**src/rtl/gate_bist_checker_settle_timer.sv**
```systemverilog
// Settle down-counter: loads a cycle count and flags its final cycle.
// Latency: expired is high in the value-th cycle after load; no backpressure.
// Backpressure: none, the counter free-runs down to zero and then idles.
module settle_timer (
    input  logic       clk,
    input  logic       rst_n,
    input  logic       load,
    input  logic [3:0] value,
    output logic       expired
);

    logic [3:0] cnt;

    always_ff @(posedge clk or negedge rst_n) begin
        if (!rst_n) begin
            cnt <= 4'd0;
        end else if (load) begin
            cnt <= value;
        end else if (cnt != 4'd0) begin
            cnt <= cnt - 4'd1;
        end
    end

    // High in the last waiting cycle, so the FSM leaves WAIT after exactly value cycles.
    assign expired = (cnt == 4'd1);

endmodule

```
**config.mk**
```make
export PLATFORM = ihp-sg13g2
export DESIGN_NAME = settle_timer
export DESIGN_NICKNAME = d
export VERILOG_FILES = /design/src/rtl/gate_bist_checker_settle_timer.sv
export SDC_FILE = /design/constraint.sdc
export NUM_CORES = 1
export LEC_CHECK = 0
export BUFFER_PORTS_ARGS = -buffer_cell sg13g2_buf_2
export CAP_MARGIN = 0
export CORE_AREA = 20 20 83 86
export CTS_BUF_LIST = sg13g2_buf_16
export DETAILED_ROUTE_END_ITERATION = 8
export DIE_AREA = 0 0 103 106
export GPL_TIMING_DRIVEN = 0
export SLEW_MARGIN = 20
export SYNTH_ARGS = -nofsm -noshare
export SYNTH_HDL_FRONTEND = slang
export SYNTH_SLANG_ARGS = --single-unit
```
**constraint.sdc**
```tcl
create_clock -name clk -period 2.45 [get_ports clk]
set_clock_uncertainty 0.15 [all_clocks]
set_input_delay 0.1225 -clock clk [delete_from_list [all_inputs] [get_ports clk]]
set_output_delay 0.1225 -clock clk [all_outputs]
set_load 0.005 [all_outputs]
```
==> flow_summary.ini, run 1 <==
[grt]
antenna_found_initial = 0
overflow = 0
grt_usage_pct = 1.06
first_global_vias = 154
grt_first_pass_wirelength_um = 1070
grt_max_degree = 8

[sta]
whs_ns = 0.0246
setup_tns_ns = 0
drv_slew = 0
rsz0062_at_grt = no
worst_pin_slew_ns = 0.142
hold_violations = 0
finalSetupViolCount = 0
finalCritPeriodShare_pct = 38.4
period_minus_slack_ns = 0.941
drv_fanout = 0
setup_ws_ns = 1.51
slew_headroom_pct = 94.3
fmax_ghz = 1.06

[clock_network]
cts_tree = done
post-cts-setup-buffer-count = 0
numCtsBuffers = 3
clock-sinks = 4
root_buffer = buf_16
clock_path_buffers = 2
h-tree-depth = 1
cts_resized = 0
clk_pin_slew_ns = 0.02
worstSkewPairLatency_ns = 0.11
hold_buffers = 0

[placement]
dpl.hpwl_um = 615
port_buffers = 7
gp_congestion = 0.453
post-place-ws_ns = 1.61

[critical_path]
cp-end-kind = output pin
r2r_setup_slack_ns = 1.61
cp-start-kind = flip-flop
worstPathRequired_ns = 2.18
crit_arrival_ns = 0.67
crit_type = flip-flop to output pin
crit_fanout = 5

[routing]
drt-metal2-wl_um = 523
dr.pass1.iters = 3
vias_per_cell = 4.63
drt_wl_total_um = 715
route.detailed.drc = 0
via_count = 139
metal3_length_um = 191
wl_per_cell_um = 23.8
drt_iter0_drc = 9
metal4_length_um = 0
postRouteAntennaNets = 0

[die]
tap_cells = 0
die_h_um = 106
boundaryPins = 8
rows = 16
core_area_mm2 = 0.00377
die_w_um = 103
start_util_pct = 9.57
die_area_mm2 = 0.0109

[yosys]
yosysUniqueCellTypes = 13
synth-simple-area-share_pct = 20.1
synth_compound_area_share_pct = 14.1
syn_inst = 20
ys_ff_latch = 4
yosys_warnings = 1
synth_area_um2 = 361
synth-xor-area-share_pct = 0
synth_top_area_share_pct = 54.3
ys_seq_area_share_pct = 54.3
synthMuxAreaShare_pct = 10.1
synth_largest_area_cell = dfrbpq_1
synth_nets = 27
yosys-top-cells-area = dfrbpq_1 54%, mux2_1 10%, nor3_1 7.5%, o21ai_1 5.0%, a21o_1 3.5%
synth_comb_area_leader = simple AND/OR/NAND/NOR gates
avgSynthCellArea_um2 = 18.1

[finish]
largestRegisters = cnt (4)
nets = 39
antenna_cells = 0
area_growth_pct = 55.3
drive_gt1_share_pct = 36.7
largest_register_ffs = 4
largest_register = cnt
fill_cells = 283

[power_and_ir_drop]
power_leakage_nw = 204
ir_drop_mv = 0.180
power_density_mw_per_mm2 = 590

[status]
status = completed

[run]
cap_violations = 0

[hold_path]
hold_class = input pin to flip-flop
## worst paths after layout
path | start | end | cells after the start
max | cnt[2]$_DFFE_PN0P_ | expired | 3
min | value[3] | cnt[3]$_DFFE_PN0P_ | 3
max reg2reg | cnt[0]$_DFFE_PN0P_ | cnt[2]$_DFFE_PN0P_ | 3
min reg2reg | cnt[3]$_DFFE_PN0P_ | cnt[3]$_DFFE_PN0P_ | 2
max in group asynchronous | rst_n | cnt[0]$_DFFE_PN0P_ | 1
min in group asynchronous | rst_n | cnt[2]$_DFFE_PN0P_ | 1
## metal layers
metal / up-vias / global-route usage (%) / share of wire (%)
Metal1: 94 / - / -
Metal2: 45 / 3.36 / 73
Metal3: 0 / 1.22 / 27
Metal4: 0 / 0 / 0
Metal5: - / 0 / 0
## cells in the mapped netlist, drive strengths merged
master  number
a21o         1
a21oi        1
a22oi        1
and2         1
dfrbpq       4
inv          1
mux2         2
nand2        1
nand2b       1
nor2         1
nor2b        1
nor3         3
o21ai        2
## power by group
| part | switching (mW) | internal, mW | total, mW |
|---|---|---|---|
| Clock | 0.0322 | 0.177 | 0.210 |
| Combinational | 0.00683 | 0.0113 | 0.0182 |
| Sequential | 0.00585 | 0.0974 | 0.103 |
| Total | 0.0449 | 0.286 | 0.331 |
## critical path, cell delays in order, from the launching register on
cell and delay, ns:
dfrbpq_1 0.20, nor3_1 0.16, and2_1 0.12, buf_2 0.07
## cells in the final DEF (no fill, tap or decap), types with 2 or more instances in the layout
cell | netlist | layout
nor3_1 | 3 | 3
o21ai_1 | 2 | 2
buf_2 | 0 | 7
buf_16 | 0 | 3
mux2_1 | 2 | 2
dfrbpq_1 | 4 | 4
## final cells by class
type / instances / area, um2 / share of cell area [%]
flip-flops and latches: 4 / 196 / 35.0
multi-input cells: 15 / 160 / 28.5
clock buffers: 3 / 136 / 24.3
repair buffers: 7 / 63.5 / 11.3
inverters: 1 / 5.44 / 0.971
## metrics by stage
step	power [mW]	util, %	cells	cell area [um2]
2_1_floorplan	0.114	-	20	361
4_1_cts	0.333	14.9	30	561
6_report	0.331	14.9	30	561
3_3_place_gp	0.121	11.3	27	425
3_5_place_dp	0.122	11.3	27	425
5_1_grt	0.340	14.9	30	561
## cell families (layout without fill, tap and decap cells)
logic type | Yosys count | after routing
AOI/OAI and AO/OA | 5 | 5
buffers and inverters | 1 | 11
and+or+nand+nor | 8 | 8
DFF | 4 | 4
muxes | 2 | 2
No activity file was read; power rests on OpenSTA's default activity.
==> run 2: changes to the inputs <==
- clock period: 2.45 -> 0.9 ns (I/O delays scaled with it)
==> flow_summary.ini, run 2 (same netlist as run 1, synthesis figures left out) <==
[finish]
fin_cells = 36
final_core_util_pct = 17.6
nets = 45
mostFrequentLayoutCell = buf_2
largest_register_ffs = 4
largest_register = cnt
final_cell_mix = 7 x buf_2, 6 x dlygate4sd3_1, 4 x dfrbpq_1
largestRegisters = cnt (4)
area_growth_pct = 84.4
antenna_cells = 0
stdcell_area_um2 = 666
drive_gt1_share_pct = 33.3

[hold_path]
hold_class = flip-flop to flip-flop
worstHoldStart = cnt[3]$_DFFE_PN0P_

[routing]
via_count = 170
metal4_length_um = 0
drt-metal2-wl_um = 554
vias_per_cell = 4.72
metal3_length_um = 227
route.detailed.drc = 0
postRouteAntennaNets = 0
wl_per_cell_um = 21.7
drt_wl_total_um = 781
drt_iter0_drc = 6
dr.pass1.iters = 3

[sta]
finalSetupViolCount = 0
finalCritPeriodShare_pct = 97.6
worst_pin_slew_ns = 0.107
drv_slew = 0
drv_fanout = 0
fmax_ghz = 1.14
hold_violations = 0
setup_ws_ns = 0.0212
rsz0062_at_grt = no
whs_ns = 0.183
slew_headroom_pct = 95.7
period_minus_slack_ns = 0.879
setup_tns_ns = 0

[die]
tap_cells = 0
start_util_pct = 9.57
boundaryPins = 8
rows = 16
die_area_mm2 = 0.0109
die_w_um = 103
die_h_um = 106
core_area_mm2 = 0.00377

[critical_path]
worstPathCellList = dlygate4sd3_1 -> buf_2 -> nor3_1 -> a21o_1
cp-end-kind = flip-flop
worstPathRequired_ns = 0.75
max_stage_delay_ns = 0.36
crit_arrival_ns = 0.73
critPathLaunch = load
r2r_setup_slack_ns = 0.05
crit_slowest_cell = dlygate4sd3_1
crit_type = input pin to flip-flop
r2r-start = cnt[0]$_DFFE_PN0P_
cp-start-kind = input pin
crit_fanout = 7

[clock_network]
clock_path_buffers = 2
clk_pin_slew_ns = 0.02
cts_tree = done
worstSkewPairLatency_ns = 0.11
root_buffer = buf_16
clock-sinks = 4
post-cts-setup-buffer-count = 0
h-tree-depth = 1
numCtsBuffers = 3

[power_and_ir_drop]
report.power.total_mw = 0.920
power_leakage_nw = 199
power_density_mw_per_mm2 = 1380
ir_drop_mv = 0.498

[run]
cap_violations = 0

[grt]
first_global_vias = 179
grt_first_pass_wirelength_um = 1220
antenna_found_initial = 0
grt_max_degree = 8
grt_usage_pct = 1.17
overflow = 0

[placement]
dp.cells = 27
port_buffers = 7
placed_area_um2 = 425
post-place-ws_ns = 0.0602
dpl.hpwl_um = 615
gp_congestion = 0.453

[status]
status = completed
## run 2: changes by cell type in the layout (fill, tap and decap cells not counted), sizes merged
cell         change
dlygate4sd3      +6
## run 2: layout make-up
class                      instances  area (um2)
fill                             282        3110
sequential                         4         196
multi-input combinational         15         167
timing repair buffer              13         161
clock buffer                       3         136
inverter                           1        5.44
## run 2: repair_timing
action,CTS,global route
gates resized for setup,0,1
hold buffers,6,0
endpoints found under the setup margin,0,1
endpoints found under the hold margin,8,0
## run 2: worst max-delay path: cells and delay by family
kind            cells  cell delay, ns
compound gates      1            0.09
simple gates        1            0.11
buf+inv             2            0.47
## run 2: worst paths after layout
path,end,depth (start not counted)
min in group asynchronous,cnt[2]$_DFFE_PN0P_,2
max in group asynchronous,cnt[1]$_DFFE_PN0P_,2
setup reg to reg,cnt[2]$_DFFE_PN0P_,3
setup / recovery,cnt[0]$_DFFE_PN0P_,4
hold reg to reg,cnt[3]$_DFFE_PN0P_,2
hold / removal,cnt[3]$_DFFE_PN0P_,2
## run 2: metal layers
| layer | part of all wire [%] | up-vias | track usage, % |
|---|---|---|---|
| Metal4 | 0 | 0 | 0 |
| Metal1 | - | 106 | - |
| Metal5 | 0 | - | 0 |
| Metal2 | 71 | 64 | 3.72 |
| Metal3 | 29 | 0 | 1.32 |
## run 2: where the power goes
| part | internal (mW) | switching [mW] | total (mW) |
|---|---|---|---|
| Clock | 0.483 | 0.0877 | 0.571 |
| Sequential | 0.265 | 0.0184 | 0.283 |
| Combinational | 0.0456 | 0.0209 | 0.0665 |
==> run 3: changes to the inputs <==
- ABC_AREA: default -> 1
==> flow_summary.ini, run 3 <==
[routing]
wl_per_cell_um = 17.2
drt-metal2-wl_um = 383
postRouteAntennaNets = 0
via_count = 214
vias_per_cell = 4.86
route.detailed.drc = 0
metal4_length_um = 13
top_layer = Metal4
drt_wl_total_um = 758
drt_iter0_drc = 12
dr.pass1.iters = 5
metal3_length_um = 361

[finish]
antenna_cells = 0
final_cell_mix = 7 x nand2_1, 7 x buf_2, 6 x dlygate4sd3_1
largest_register_ffs = 4
nets = 53
drive_gt1_share_pct = 25.0
largestRegisters = cnt (4)
stdcell_area_um2 = 688
area_growth_pct = 76.3
largest_register = cnt
final_core_util_pct = 18.2

[status]
status = completed

[die]
die_w_um = 103
rows = 16
start_util_pct = 10.3
core_area_mm2 = 0.00377
boundaryPins = 8
tap_cells = 0
die_h_um = 106
die_area_mm2 = 0.0109

[yosys]
synth_largest_area_cell = dfrbpq_1
synth_area_um2 = 390
yosys_warnings = 1
ys_ff_latch = 4
yosysUniqueCellTypes = 11
synth_ff_type = dfrbpq_1
synth_nets = 35
yosys-top-cells-area = dfrbpq_1 50%, nand2_1 13%, nand3_1 7.0%, inv_1 5.6%, nor2_1 5.6%
syn_inst = 28
synth_top_cells_by_count = 7 x nand2_1, 4 x dfrbpq_1, 4 x inv_1
yosysMostFrequentCell = nand2_1
ys_seq_area_share_pct = 50.2
avgSynthCellArea_um2 = 13.9
synth_top_area_share_pct = 50.2

[power_and_ir_drop]
power_leakage_nw = 198
power_density_mw_per_mm2 = 1340
ir_drop_mv = 3.56
report.power.total_mw = 0.922

[critical_path]
crit_buf_inv = 2
max_stage_delay_ns = 0.40
crit_type = input pin to flip-flop
path_delay_family = buffers and inverters
cp-start-kind = input pin
worstPathRequired_ns = 0.74
crit_fanout = 3
crit_arrival_ns = 0.66
crit_slowest_cell = dlygate4sd3_1
worstPathCellList = buf_2 -> dlygate4sd3_1 -> nor2_1 -> nand2_1 -> o21ai_1
cp-end-kind = flip-flop

[grt]
grt_max_degree = 6
grt_first_pass_wirelength_um = 1350
first_global_vias = 253
overflow = 0
grt_usage_pct = 1.18
antenna_found_initial = 0

[hold_path]
hold_class = input pin to flip-flop

[sta]
finalCritPeriodShare_pct = 92.0
setup_ws_ns = 0.0723
drv_fanout = 0
rsz0062_at_grt = no
fmax_ghz = 1.21
drv_slew = 0
period_minus_slack_ns = 0.828
slew_headroom_pct = 95.1
worst_pin_slew_ns = 0.123
setup_tns_ns = 0
finalSetupViolCount = 0
hold_violations = 0

[placement]
gp_congestion = 0.492
dpl.hpwl_um = 635
placed_area_um2 = 454
port_buffers = 7
post-place-ws_ns = 0.136

[clock_network]
root_buffer = buf_16
post-cts-setup-buffer-count = 0
worstSkewPairLatency_ns = 0.11
h-tree-depth = 1
numCtsBuffers = 3
clk_pin_slew_ns = 0.02
cts_tree = done
clock_path_buffers = 2
clock-sinks = 4

[run]
cap_violations = 0
## run 3: changes by cell type after synthesis, moves of 2 or more
| cell | delta |
|---|---|
| mux2_1 | -2 |
| nand2_1 | +6 |
| nor2_1 | +3 |
| nand3_1 | +3 |
| inv_1 | +3 |
| nor3_1 | -3 |
## run 3: logic make-up after synthesis
kind of cell / after synthesis / share of synthesized area [%]
XOR/XNOR: 1 / 3.72
buffers and inverters: 4 / 5.58
AO/OA/AOI/OAI: 2 / 4.65
flip-flops: 4 / 50.2
AND/OR/NAND/NOR: 17 / 35.8
## run 3: final timing paths
kind / slack, ns / cells past startpoint / start / end
hold reg to reg: 0.18 / 2 / cnt[3]$_DFFE_PN0P_ / cnt[3]$_DFFE_PN0P_
min in group asynchronous: 0.34 / 2 / rst_n / cnt[3]$_DFFE_PN0P_
max in group asynchronous: 0.24 / 2 / rst_n / cnt[1]$_DFFE_PN0P_
setup reg to reg: 0.13 / 4 / cnt[0]$_DFFE_PN0P_ / cnt[1]$_DFFE_PN0P_
hold / removal: 0.04 / 3 / load / cnt[0]$_DFFE_PN0P_
setup / recovery: 0.07 / 5 / load / cnt[0]$_DFFE_PN0P_
## run 3: final cells by class
cell class / instances / area (um2)
multi-input combinational: 20 / 172
sequential: 4 / 196
fill: 276 / 3090
timing repair buffer: 13 / 161
inverter: 4 / 21.8
clock buffer: 3 / 136
## run 3: worst min-delay path, cell delays in order
cell,delay [ns]
buf_2,0.06
inv_1,0.08
o21ai_1,0.08
## run 3: through the flow
stage | hold WS, ns | instances
floorplan | -0.00799 | 28
global placement | 0.0695 | 35
detailed placement | 0.0724 | 35
CTS | 0.0349 | 44
global route | 0.0617 | 44
finish | 0.0371 | 44
## run 3: power by group
part / switching [mW] / internal, mW / total (mW)
logic: 0.0295 / 0.0423 / 0.0718
registers: 0.0144 / 0.266 / 0.280
clock network: 0.0866 / 0.483 / 0.569
total: 0.130 / 0.791 / 0.922
## run 3: timing repair
item,in CTS,in global routing
resized for setup,0,0
endpoints found under the hold margin,8,0
hold buffers,6,0
## run 3: layer usage
layer,global-route usage [%],up-vias
Metal5,0,-
Metal4,0,0
Metal3,1.91,2
Metal2,2.94,88
Metal1,-,124
